File: src/rtl/byte_out_reg.sv
// Single valid/ready register stage carrying a payload byte and its last flag.
// Ports: clk, rst_n (sync, active-low), i_load/i_data/i_last load side,
// o_can_load (room for a load this cycle), o_valid/o_data/o_last/i_ready out.
module byte_out_reg (
    input  logic       clk,
    input  logic       rst_n,
    input  logic       i_load,
    input  logic [7:0] i_data,
    input  logic       i_last,
    output logic       o_can_load,
    output logic       o_valid,
    output logic [7:0] o_data,
    output logic       o_last,
    input  logic       i_ready
);

    logic       r_valid;
    logic [7:0] r_data;
    logic       r_last;

    // A load may coincide with a transfer out, so the stage sustains
    // one byte per cycle while downstream is ready.
    assign o_can_load = !r_valid || i_ready;

    always_ff @(posedge clk) begin
        if (!rst_n) begin
            r_valid <= 1'b0;
            r_data  <= 8'h00;
            r_last  <= 1'b0;
        end else if (i_load) begin
            r_valid <= 1'b1;
            r_data  <= i_data;
            r_last  <= i_last;
        end else if (r_valid && i_ready) begin
            r_valid <= 1'b0;
        end
    end

    assign o_valid = r_valid;
    assign o_data  = r_data;
    assign o_last  = r_last;

endmodule

File: config.mk
export PLATFORM = ihp-sg13g2
export DESIGN_NAME = byte_out_reg
export DESIGN_NICKNAME = d
export VERILOG_FILES = /design/src/rtl/byte_out_reg.sv
export SDC_FILE = /design/constraint.sdc
export NUM_CORES = 1
export LEC_CHECK = 0
export ABC_AREA = 1
export BUFFER_PORTS_ARGS = -buffer_cell sg13g2_buf_4
export CELL_PAD_IN_SITES_DETAIL_PLACEMENT = 1
export CELL_PAD_IN_SITES_GLOBAL_PLACEMENT = 2
export CORE_AREA = 18 18 81 84
export CTS_CLUSTER_DIAMETER = 100
export DETAILED_ROUTE_END_ITERATION = 16
export DIE_AREA = 0 0 99 102
export GPL_ROUTABILITY_DRIVEN = 0
export MAX_ROUTING_LAYER = Metal4
export PLACE_DENSITY_LB_ADDON = 0.1
export SETUP_SLACK_MARGIN = 0.2
export SLEW_MARGIN = 10
export SYNTH_ARGS = -nofsm -noshare
export SYNTH_HDL_FRONTEND = slang
export SYNTH_SLANG_ARGS = --single-unit
File: constraint.sdc
create_clock -name clk -period 0.9 [get_ports clk]
set_input_delay 0.18 -clock clk [delete_from_list [all_inputs] [get_ports clk]]
set_output_delay 0.18 -clock clk [all_outputs]
set_load 0.02 [all_outputs]
==> run summary, run 1 <==
The number of warnings issued by yosys is 1. The path with the worst hold slack has its endpoint at o_data[0]. Of the available clock period, the critical path in the final layout requires 0.762. The count of fill cells added during filler insertion is slightly above 300.

The overall power consumption is 0.932 mW. The post-route clock skew is 0 ns. The top achievable clock speed came out at 1.46 GHz. Tracing the worst setup path back leads to its startpoint at o_valid. The standard-cell row count is 17.

The critical path is of the reg2out type. The first global-routing pass estimated between 3000 and 4000 µm of wire. The largest net degree at the start of global routing came out at 8. In this run the deepest clock path goes through 2 buffers. In this run the critical register-to-register path is captured at o_data[6]. The critical path data required time is 0.72 ns. Of the total power, combinational logic draws 0.147. The post-detailed-route wirelength per cell came out at ~22 µm. The count of port buffers added during placement is 23. Setup repair after global routing could not meet its margin everywhere. The path class of the tightest hold or removal check is in2reg.

The critical path capture point type is a primary output. The area added between synthesis and finish came out at 47.6%. The number of routed nets with antenna violations is 0. The internal power of the cells is 0.768 mW.

For this run, the post-layout net count is 96. The total grt overflow came out at 0. The number of buffers inserted to repair setup after CTS is 0.

The area of the die came out at slightly above 0.01 mm². The post-synthesis cell count came out at 44. The number of register bits inferred by synthesis came out at 10. The clock period minus worst slack came out at between 0.6 and 0.7 ns.

In this run the tightest slew margin relative to its limit is 0.954. The HPWL after detailed placement is around 1500 µm. The worst register-to-register path begins at o_data[6]. The number of inserted diodes is 0. The depth of the CTS H-tree came out at 1. After synthesis the cells add up to 858 µm². The number of antenna violations at the first check in global routing is 0.

The top fanout value on the critical path came out at 2. The DRC violation total after the first TritonRoute iteration came out at 11. The routed design uses 0 µm of Metal4 wire.

The CTS sink count is 10. CTS placed an instance of sg13g2_buf_2 at the clock tree root. The number of clock buffers added by TritonCTS is 3. The floorplan step set the die height to 102 µm. The aggregate negative setup slack is 0 ns.

The distinct cell type count of the synthesized netlist is 12. The instance count along the most critical hold path is 3. The sequential-to-total area share from yosys stat came out at 0.571.

The max-fanout violation count is 0. The arrival time of data at the critical path endpoint is 0.51 ns. Summed over all layers, the routed wires come to roughly 1800 µm. The part of the power in the clock network is 0.167.

The insertion delay to the later sink of the worst-skew pair is 0.16 ns. Summed over all cells, the static leakage comes to around 170 nW. The count of maximum capacitance violations came out at 0. The flow ran to the end, and the final reports show no timing, DRC or antenna violations.

The footprint of the flip-flops and latches is between 400 and 500 µm². The number of I/O pins came out at 24. The worst setup path is launched from a register. For this run, the total global-route usage over all layers was measured as 0.0407. The worst hold path begins at i_data[0]. The switching share of total power came out at 0.176. The number of failing hold endpoints at the final stage came to 0. The die width came out at 99 µm. Leaving out fill and tap cells, the most frequent cells in the layout are sg13g2_buf_4 (23), sg13g2_tiehi (10), sg13g2_nor2_1 (9), sg13g2_nor2_2 (9), sg13g2_dfrbpq_1 (9). The mean area per synthesized cell came out at between 15 and 20 µm². The footprint of the multi-input gates is around 270 µm². The fraction of the core area covered by cells at the end of the flow came out at 0.316. The total core area came out at between 0.004 and 0.005 mm². At the pin with the least slew margin, the transition time is 0.115 ns.

The net load switching power is 0.164 mW. The flow inserted 0 tap cells. The clock transition at the register clock pins on the worst setup and hold paths after CTS came out at about 0.060 ns.

The share of total power dissipated in sequential elements is 0.686. The number of max-slew violations in the final report came out at 0. TritonCTS built the clock tree. The worst-case IR drop observed on VDD is ~1200 µV. Summed over all nets, wire length on Metal3 after detailed routing comes to 706 µm. The number of endpoints failing setup at the final stage came out at 0. The residual DRC count is 0. The number of detailed-route iterations in the first pass is 3. The worst register-to-register path has a depth of 2.

In this run the power density over the cells is 736 mW/mm². The effective utilization at floorplan came out at 0.214. The via count is 357. The sum of routed wire segments on Metal2 came out at 1080 µm. The via count of the first global-routing pass came out at 440. Of the cells placed in the final design, the portion with a size suffix greater than 1 is 0.494. Leaving out fill and tap cells, the most frequent cell in the layout is sg13g2_buf_4.

The worst reg-to-reg setup slack is about 0.44 ns. The average via count per standard cell is 4.41.
==> Yosys cell counts <==
cell type / instances / area (µm²)
sg13g2_inv_1: 1 / 5.44
sg13g2_buf_16: 1 / 45.4
sg13g2_nor3_1: 8 / 72.6
sg13g2_tiehi: 1 / 7.26
sg13g2_a21oi_1: 1 / 9.07
sg13g2_inv_2: 1 / 7.26
sg13g2_dfrbpq_1: 10 / 490
sg13g2_nand2_1: 1 / 7.26
sg13g2_nor2_2: 9 / 98.0
sg13g2_inv_16: 1 / 34.5
sg13g2_nor3_2: 1 / 16.3
sg13g2_nor2_1: 9 / 65.3
==> per-layer routing <==
layer	vias up	track usage	share of wire
Metal1	214	-	-
Metal2	143	0.0766	0.60
Metal3	0	0.0446	0.40
Metal4	0	0	0
Metal5	-	-	0
==> cell families (layout without fill, tap and decap cells) <==
group           after synthesis  in the layout  share of synthesized area
simple gates                 28             28                      0.302
buf+inv                       4             32                      0.108
flops                        10             10                      0.571
compound gates                1              1                     0.0106
other cells                   1             10                    0.00846
==> power by group through the flow <==
stage,Combinational (mW),Sequential (mW),Clock [mW]
finish,0.137,0.639,0.156
floorplan,0.0520,0.662,0
CTS,0.140,0.640,0.167
global route,0.152,0.641,0.182
global placement,0.138,0.649,0
detailed placement,0.139,0.648,0
==> area by class of cell <==
cell class              count  share of cell area
flip-flops and latches     10               0.388
clock buffers               3              0.0215
repair buffers             26               0.281
multi-input cells          29               0.215
inverters                   3              0.0372
tie cells                  10              0.0573
==> repair_timing <==
item	4_1_cts	5_1_grt
endpoints found under the setup margin	1	1
resized for setup	2	0
hold buffers	0	0
==> critical path, stage by stage (launching register included) <==
cell	delay, ns
sg13g2_dfrbpq_2	0.20
sg13g2_nand2_2	0.06
sg13g2_buf_4	0.09
==> worst max-delay path by stage <==
| stage | to | depth (start not counted) | slack (ns) |
|---|---|---|---|
| 2_1_floorplan | o_valid | 2 | 0.32 |
| 3_3_place_gp | o_data[6] | 4 | 0.18 |
| 3_5_place_dp | o_data[7] | 4 | 0.17 |
| 4_1_cts | o_can_load | 2 | 0.20 |
| 5_1_grt | o_can_load | 2 | 0.17 |
| 6_report | o_can_load | 2 | 0.21 |
==> flip-flops by register name (all words and copies together), names as in the netlist <==
name,count
o_data,8
o_last,1
o_valid,1
==> stage by stage <==
| step | cell area (µm²) | instances | worst slack, ns | hold slack (ns) |
|---|---|---|---|---|
| after floorplan | 924 | 53 | 0.315 | 0.285 |
| after global routing | 1270 | 81 | 0.166 | 0.169 |
| after global placement | 1230 | 78 | 0.175 | 0.302 |
| after CTS | 1270 | 81 | 0.201 | 0.175 |
| final | 1270 | 81 | 0.214 | 0.184 |
| after detailed placement | 1230 | 78 | 0.174 | 0.307 |
Note: power is estimated with default switching activity, not from simulation.
==> inputs of run 2 (changes only) <==
--- a/config.mk
+++ b/config.mk
@@ -5,7 +5,7 @@
 export SDC_FILE = /design/constraint.sdc
 export NUM_CORES = 1
 export LEC_CHECK = 0
-export ABC_AREA = 1
+export ABC_AREA = 0
 export BUFFER_PORTS_ARGS = -buffer_cell sg13g2_buf_4
 export CELL_PAD_IN_SITES_DETAIL_PLACEMENT = 1
 export CELL_PAD_IN_SITES_GLOBAL_PLACEMENT = 2
==> constraint.sdc (replaced) <==
create_clock -name clk -period 0.8 [get_ports clk]
set_input_delay 0.16 -clock clk [delete_from_list [all_inputs] [get_ports clk]]
set_output_delay 0.16 -clock clk [all_outputs]
set_load 0.02 [all_outputs]
==> run 2 against run 1 <==
  * Power rose by 19%
  * Die area did not move
  * Count of clock-buffer cells in the layout rose by 1
  * Critical path depth did not move
  * Critical endpoint unchanged
  * Register-to-register slack got worse by 0.25 ns
  * Routed wire length rose by 7.3%
  * Synthesized cell count did not move
==> run summary, run 2 <==
The post-detailed-route wirelength per cell is 21.0 µm (was 22.0 µm). The fraction of power consumed by combinational cells came out at 0.164 (was 0.147). The total grt overflow is 0 (unchanged).

Setup repair after global routing missed its margin: true (unchanged). The number of inserted diodes came out at 0 (unchanged). The number of nets in the final layout is 105 (was 96).

The internal power of the cells came out at 0.907 mW (was 0.768 mW). The CTS sink count came out at 10 (unchanged). The top achievable clock speed came out at 1.43 GHz. The routed wire length came out at 1910 µm (was 1780 µm).

The sink of the worst hold path is o_data[3] (was o_data[0]). The leading cell type in the layout, fill and taps excluded is sg13g2_buf_4 (unchanged). The die width was 99 µm (unchanged).

In the finished design, the share of the clock period the worst path needs comes to 0.876. The count of port buffers added during placement was 23 (unchanged). The average via count per standard cell came out at 4.13 (was 4.41). The total leakage power came out at 164 nW (was 170 nW). The clock buffer count from CTS came out at 3 (unchanged). The standard-cell row count is 17 (unchanged). The number of flip-flops in the largest register is 8 (unchanged). The number of max-slew violations in the final report is 0 (unchanged). Status: finished, final reports clean (unchanged). The post-synthesis cell type with the largest combined area is sg13g2_dfrbpq_1 (unchanged). The worst hold-check path type was in2reg (unchanged). The worst slew margin relative to its limit is 0.967 (was 0.954). The number of I/O pins was 24 (unchanged). The switching share of total power is 0.180 (was 0.176). The total placed cells including tap cells was 77 (was 78). The transition at the pin with the smallest max-transition slack came out at 0.0840 ns (was 0.115 ns). The critical path capture point type is a primary output (unchanged).

The effective utilization at floorplan came out at 0.232 (was 0.214). The end of the worst register-to-register path is o_valid (was o_data[6]). The path depth of the worst reg2reg path came out at 4 (was 2). The area of the die came out at 0.0101 mm² (unchanged). The portion of total power attributed to sequential cells came to 0.649 (was 0.686). The clock transition at the register clock pins on the worst setup and hold paths after CTS came out at 0.07 ns (was 0.06 ns). For the finished layout, the period the worst path requires is 0.701 ns. The global-route total usage across every layer is 0.0393 (was 0.0407).

The via count came to 376 (was 357). The power per standard cell area came out at 747 mW/mm² (was 736 mW/mm²). The kind of critical path was reg2out (unchanged). The number of register bits inferred by synthesis is 10 (unchanged). The number of detailed-route iterations in the first pass is 2 (was 3). The global-route wire length before repair came out at 2930 µm (was 3010 µm). The timing startpoint of the critical path is o_valid (unchanged).

The largest net degree at the start of global routing is 9 (was 8). The y dimension of the die came out at 102 µm (unchanged). The aggregate negative setup slack came out at 0 ns (unchanged). The fraction of final layout cells sized beyond drive strength 1 was 0.615 (was 0.494). The primary flip-flop cell chosen by synthesis mapping is sg13g2_dfrbpq_1 (unchanged). The residual DRC count was 0 (unchanged). The worst-case vdd ir drop is 7690 µV (was 1220 µV). The critical path data required time is 0.64 ns (was 0.72 ns). The overall power consumption is 1.11 mW (was 0.932 mW).

The buffer type at the clock tree root is sg13g2_buf_2 (unchanged). The clock tree from TritonCTS is done (unchanged). The total core area came out at 0.00401 mm² (unchanged). Cell types occupying the most area after synthesis: sg13g2_dfrbpq_1 (53%), sg13g2_a21oi_2 (14%), sg13g2_nand2_2 (11%) (was sg13g2_dfrbpq_1 (57%), sg13g2_nor2_2 (11%), sg13g2_nor3_1 (8.5%)). The instance count along the most critical hold path came to 3 (unchanged).

The arrival time of data at the critical path endpoint came out at 0.54 ns (was 0.51 ns). The count of maximum capacitance violations came to 0 (unchanged). The area of the mapped netlist came out at 929 µm² (was 858 µm²).

The number of non-filler instances in the completed layout came out at 91 (was 81). The part of the power in the clock network came out at 0.187 (was 0.167). The insertion delay to the later sink of the worst-skew pair is 0.17 ns (was 0.16 ns). The distinct cell type count of the synthesized netlist came out at 9 (was 12).

The area added between synthesis and finish is 59.6% (was 47.6%). The count of fill cells added during filler insertion came out at 283 (was 308). The number of antenna violations at the first check in global routing came to 0 (unchanged). The number of routed nets with antenna violations came out at 0 (unchanged). The post-synthesis cell count is 44 (unchanged). The number of warnings issued by yosys is 1 (unchanged). The footprint of the flip-flops and latches came to 503 µm² (was 492 µm²). The via count of the first global-routing pass came out at 450 (was 440). The max-fanout violation count is 0 (unchanged). The startpoint of the worst-slack reg-to-reg timing path is o_valid (was o_data[6]). Most frequent cells in the layout: sg13g2_buf_4 (14), sg13g2_nand2b_1 (10), sg13g2_buf_1 (10), sg13g2_tiehi (10), sg13g2_buf_8 (10) (was sg13g2_buf_4 (23), sg13g2_tiehi (10), sg13g2_nor2_1 (9), sg13g2_nor2_2 (9), sg13g2_dfrbpq_1 (9)). The fraction of synthesized cell area taken by the top area cell type is 0.527 (was 0.571). The number of failing hold endpoints at the final stage came to 0 (unchanged). The mean area per synthesized cell was 21.1 µm² (was 19.5 µm²). The DRC violation total after the first TritonRoute iteration came out at 12 (was 11). The number of hold-repair buffers added at the cts stage is 0 (unchanged).

The critical path startpoint category is a register (unchanged). The depth of the CTS H-tree is 1 (unchanged). The top fanout value on the critical path came out at 2 (unchanged). The net load switching power is 0.200 mW (was 0.164 mW).

The maximum clock path buffer count came out at 2 (unchanged). Most instantiated cells after synthesis: sg13g2_dfrbpq_1 (10), sg13g2_nand2b_1 (10), sg13g2_a21oi_2 (9), sg13g2_nand2_2 (9), sg13g2_buf_16 (2) (was sg13g2_dfrbpq_1 (10), sg13g2_nor2_1 (9), sg13g2_nor2_2 (9)). The sequential-to-total area share from yosys stat is 0.527 (was 0.571). The number of endpoints failing setup at the final stage is 0 (unchanged). The worst reg-to-reg setup slack came to 0.19 ns (was 0.44 ns). The well-tap cell count came out at 0 (unchanged). The post-route clock skew came out at 0 ns (unchanged).

The origin of the worst min-delay path was i_data[3] (was i_data[0]). The footprint of the multi-input gates is 328 µm² (was 272 µm²).
## run 2: changes by cell type in the layout (fill, tap and decap cells not counted), sizes merged
cell	delta
a21oi	+9
nand2b	+10
nand2	+8
nor2	-18
inv	-1
buf	+11
nor3	-9
## run 2: per-layer routing
metal	GRT usage	wire, µm	vias up
Metal4	0	0	0
Metal2	0.0715	1090	145
Metal5	-	0	-
Metal3	0.0450	822	0
Metal1	-	-	231
## run 2: power groups by stage
stage          logic [mW]  registers [mW]  clock network (mW)
4_1_cts             0.181           0.717               0.218
6_report            0.182           0.719               0.207
3_3_place_gp        0.147           0.723                   0
5_1_grt             0.196           0.719               0.237
2_1_floorplan      0.0701           0.735                   0
3_5_place_dp        0.148           0.723                   0
## run 2: logic make-up after synthesis
family / after synthesis / synth area share
compound gates: 10 / 0.150
other cells: 1 / 0.00781
buf+inv: 4 / 0.111
simple gates: 19 / 0.203
flops: 10 / 0.527
## run 2: repair_timing
item / CTS / global route
endpoints found under the setup margin: 11 / 13
resized for setup: 14 / 2
setup buffers: 9 / 1
gates cloned: 0 / 0
pin swaps: 0 / 0
## run 2: worst max path at each step
stage	depth (start not counted)	endpoint
2_1_floorplan	2	o_valid
3_3_place_gp	4	o_data[1]
3_5_place_dp	4	o_last
4_1_cts	2	o_can_load
5_1_grt	2	o_can_load
6_report	2	o_can_load
## run 2: area by class of cell
type	count	area share
Clock buffer	4	0.0233
Inverter	2	0.00857
Multi-Input combinational cell	29	0.222
Sequential cell	10	0.339
Tie cell	10	0.0490
Timing Repair Buffer	36	0.359
## run 2: metrics by stage
stage	hold WS [ns]	setup slack, ns	area (µm²)	util
6_report	0.143	0.0991	1480	0.370
5_1_grt	0.137	0.0550	1480	0.370
4_1_cts	0.138	0.101	1460	0.365
3_5_place_dp	0.308	0.145	1270	0.317
3_3_place_gp	0.307	0.157	1270	0.317
2_1_floorplan	0.259	0.235	996	-
## run 2: critical path, stage by stage, from the launching register on
cell and delay, ns:
sg13g2_dfrbpq_2 0.20, sg13g2_nand2b_1 0.08, sg13g2_buf_4 0.10
==> inputs of run 3 (changes only) <==
--- a/config.mk
+++ b/config.mk
@@ -17,6 +17,7 @@
 export MAX_ROUTING_LAYER = Metal4
 export PLACE_DENSITY_LB_ADDON = 0.1
 export SETUP_SLACK_MARGIN = 0.2
+export SKIP_LAST_GASP = 1
 export SLEW_MARGIN = 10
 export SYNTH_ARGS = -nofsm -noshare
 export SYNTH_HDL_FRONTEND = slang
==> constraint.sdc (replaced) <==
create_clock -name clk -period 0.85 [get_ports clk]
set_input_delay 0.17 -clock clk [delete_from_list [all_inputs] [get_ports clk]]
set_output_delay 0.17 -clock clk [all_outputs]
set_load 0.02 [all_outputs]
==> run 3 against run 2 <==
  * Clock power is 17% lower
  * First-iteration DRC count is 25% lower
  * Sequential share of layout area is 0.98 points higher
  * Setup slack better by 0.065 ns
  * Global-route usage hardly changed
  * Critical path depth stayed put
  * Sequential power is 5.7% lower
  * Via count is 2.7% lower
  * Flip-flop and latch count stayed put
  * Hold slack better by 0.021 ns
  * Non-clock buffer count is 2 lower
  * Register-to-register slack better by 0.06 ns
  * Critical endpoint unchanged
  * Largest cell class is now registers
  * Largest power group unchanged
==> run summary, run 3 (synthesis gave the netlist of run 2 again) <==
The effective utilization at floorplan is 0.232 (unchanged). The worst slew margin relative to its limit is 0.960 (was 0.967). The most crowded layer after global routing is Metal2 (unchanged). The minimum setup slack in the final design came out at 0.164 ns (was 0.0991 ns). The count of port buffers added during placement is 23 (unchanged).

After layout, the minimum clock period comes to a little under 0.7 ns. The number of failing hold endpoints at the final stage is 0 (unchanged). The clock transition at the register clock pins on the worst setup and hold paths after CTS came out at 0.06 ns (was 0.07 ns). The well-tap cell count was 0 (unchanged).

The leading cell type in the layout, fill and taps excluded is sg13g2_buf_4 (unchanged). The y dimension of the die is 102 µm (unchanged). The buffer type at the clock tree root was sg13g2_buf_2 (unchanged). The critical path's largest stage delay is 0.21 ns (was 0.20 ns). The max-fanout violation count came out at 0 (unchanged).

The via count is 366 (was 376). The depth of the CTS H-tree came out at 1 (unchanged). The number of detailed-route iterations in the first pass came out at 2 (unchanged). The insertion delay to the later sink of the worst-skew pair came out at 0.16 ns (was 0.17 ns). The total core area came out at 0.00401 mm² (unchanged). The count of fill cells added during filler insertion came out at 287 (was 283). The number of endpoints failing setup at the final stage is 0 (unchanged). The area added between synthesis and finish came out at 55.1% (was 59.6%). The number of inserted diodes came to 0 (unchanged). The Metal2 track demand over resource in global routing came out at 0.0710 (was 0.0715). The worst hold-check path type is in2reg (unchanged).

The number of routed nets with antenna violations came to 0 (unchanged). The number of I/O pins is 24 (unchanged). The fraction of final layout cells sized beyond drive strength 1 was 0.636 (was 0.615). The kind of critical path was reg2out (unchanged). Most frequent cells in the layout: sg13g2_buf_4 (15), sg13g2_tiehi (10), sg13g2_nand2_2 (9), sg13g2_nand2b_1 (9), sg13g2_a21oi_2 (9) (was sg13g2_buf_4 (14), sg13g2_nand2b_1 (10), sg13g2_buf_1 (10), sg13g2_tiehi (10), sg13g2_buf_8 (10)). The CTS sink count came out at 10 (unchanged). The HPWL after detailed placement is 1540 µm. Status: finished, final reports clean (unchanged). The post-detailed-route wirelength per cell came out at 22.1 µm (was 21.0 µm). The standard-cell row count is 17 (unchanged). The critical path data required time came out at 0.68 ns (was 0.64 ns). The total grt overflow came to 0 (unchanged). The count of maximum capacitance violations is 0 (unchanged). Crit path cell chain: nand2b_2 -> buf_8 (was nand2b_1 -> buf_4). The number of max-slew violations in the final report is 0 (unchanged).

The slowest stage cell on the critical path is sg13g2_dfrbpq_2 (unchanged). The critical path capture point type is a primary output (unchanged). The post-route clock skew is 0 ns (unchanged).

The clock buffer count from CTS came out at 3 (unchanged). Setup repair after global routing missed its margin: true (unchanged). The share of the clock period used by the worst path after layout is 0.807.

The global-route total usage across every layer came out at 0.0396 (was 0.0393). The total leakage power is 165 nW (was 164 nW). The number of flip-flops in the largest register came out at 8 (unchanged). The arrival time of data at the critical path endpoint came to 0.52 ns (was 0.54 ns). The largest net degree at the start of global routing came to 9 (unchanged). The routed wire length is 1940 µm (was 1910 µm). The number of nets in the final layout is 103 (was 105). The worst slack on hold paths is 0.164 ns (was 0.143 ns). The global-route wire length before repair is 2950 µm (was 2930 µm). The DRC violation total after the first TritonRoute iteration is 9 (was 12). The number of antenna violations at the first check in global routing was 0 (unchanged).

The aggregate negative setup slack was 0 ns (unchanged). The Metal4 capacity usage during global routing is 0 (unchanged). The maximum clock path buffer count is 2 (unchanged).

The top fanout value on the critical path is 2 (unchanged). The worst-case vdd ir drop is 4500 µV (was 7690 µV). The average via count per standard cell is 4.16 (was 4.13). The Metal3 demand-to-capacity share in global routing was 0.0461 (was 0.0450). The via count of the first global-routing pass was 453 (was 450). The area of the die is 0.0101 mm² (unchanged). The number of hold-repair buffers added at the cts stage is 0 (unchanged). The die width came out at 99 µm (unchanged). The top achievable clock speed is 1.46 GHz.

The residual DRC count came to 0 (unchanged). The minimum setup slack after placement is 0.167 ns (was 0.145 ns). The clock tree from TritonCTS was done (unchanged). The critical path startpoint category is a register (unchanged).

The power per standard cell area came to 702 mW/mm² (was 747 mW/mm²). The transition at the pin with the smallest max-transition slack is 0.0994 ns (was 0.0840 ns).
## run 3: changes by cell type in the layout (fill, tap and decap cells not counted), sizes merged
cell | before | now
buf | 40 | 37
## run 3: critical path, delay by kind of cell (launching register included)
kind / cells / cell delay [ns]
and+or+nand+nor: 1 / 0.06
buffers and inverters: 1 / 0.09
DFF: 1 / 0.21
## run 3: area by class of cell
type | instances | area (µm²) | area share
inverter | 2 | 12.7 | 0.00882
sequential | 10 | 503 | 0.349
clock buffer | 3 | 27.2 | 0.0189
multi-input combinational | 29 | 334 | 0.232
timing repair buffer | 34 | 492 | 0.341
tie | 10 | 72.6 | 0.0504
## run 3: power breakdown
| part | internal [mW] | total, mW | switching [mW] |
|---|---|---|---|
| logic | 0.0976 | 0.163 | 0.0655 |
| clock network | 0.0704 | 0.171 | 0.100 |
| registers | 0.666 | 0.678 | 0.0114 |
## run 3: what timing repair did
item / CTS / global route
setup buffers: 4 / 4
gates resized for setup: 3 / 13
endpoints found under the setup margin: 9 / 11
endpoints found under the hold margin: 0 / 0
## run 3: worst paths after layout
kind / from / endpoint / slack [ns] / depth (start not counted)
worst min-delay path: i_data[3] / o_data[3] / 0.16 / 3
worst min register to register: o_data[3] / o_data[3] / 0.33 / 2
worst max register to register: o_data[1] / o_data[1] / 0.25 / 4
worst max-delay path: o_valid / o_can_load / 0.16 / 2
## run 3: stage by stage
| stage | utilization | cell area, µm² | std cells | power (mW) |
|---|---|---|---|---|
| 2_1_floorplan | - | 994 | 53 | 0.757 |
| 3_3_place_gp | 0.315 | 1260 | 77 | 0.817 |
| 3_5_place_dp | 0.315 | 1260 | 77 | 0.818 |
| 4_1_cts | 0.331 | 1330 | 84 | 0.994 |
| 5_1_grt | 0.359 | 1440 | 88 | 1.05 |
| 6_report | 0.359 | 1440 | 88 | 1.01 |
## run 3: metal layers
metal	vias up	share of wire	routed length, µm
Metal3	0	0.42	808
Metal2	141	0.58	1140
Metal4	0	0	0
Metal1	225	-	-
Metal5	-	0	0
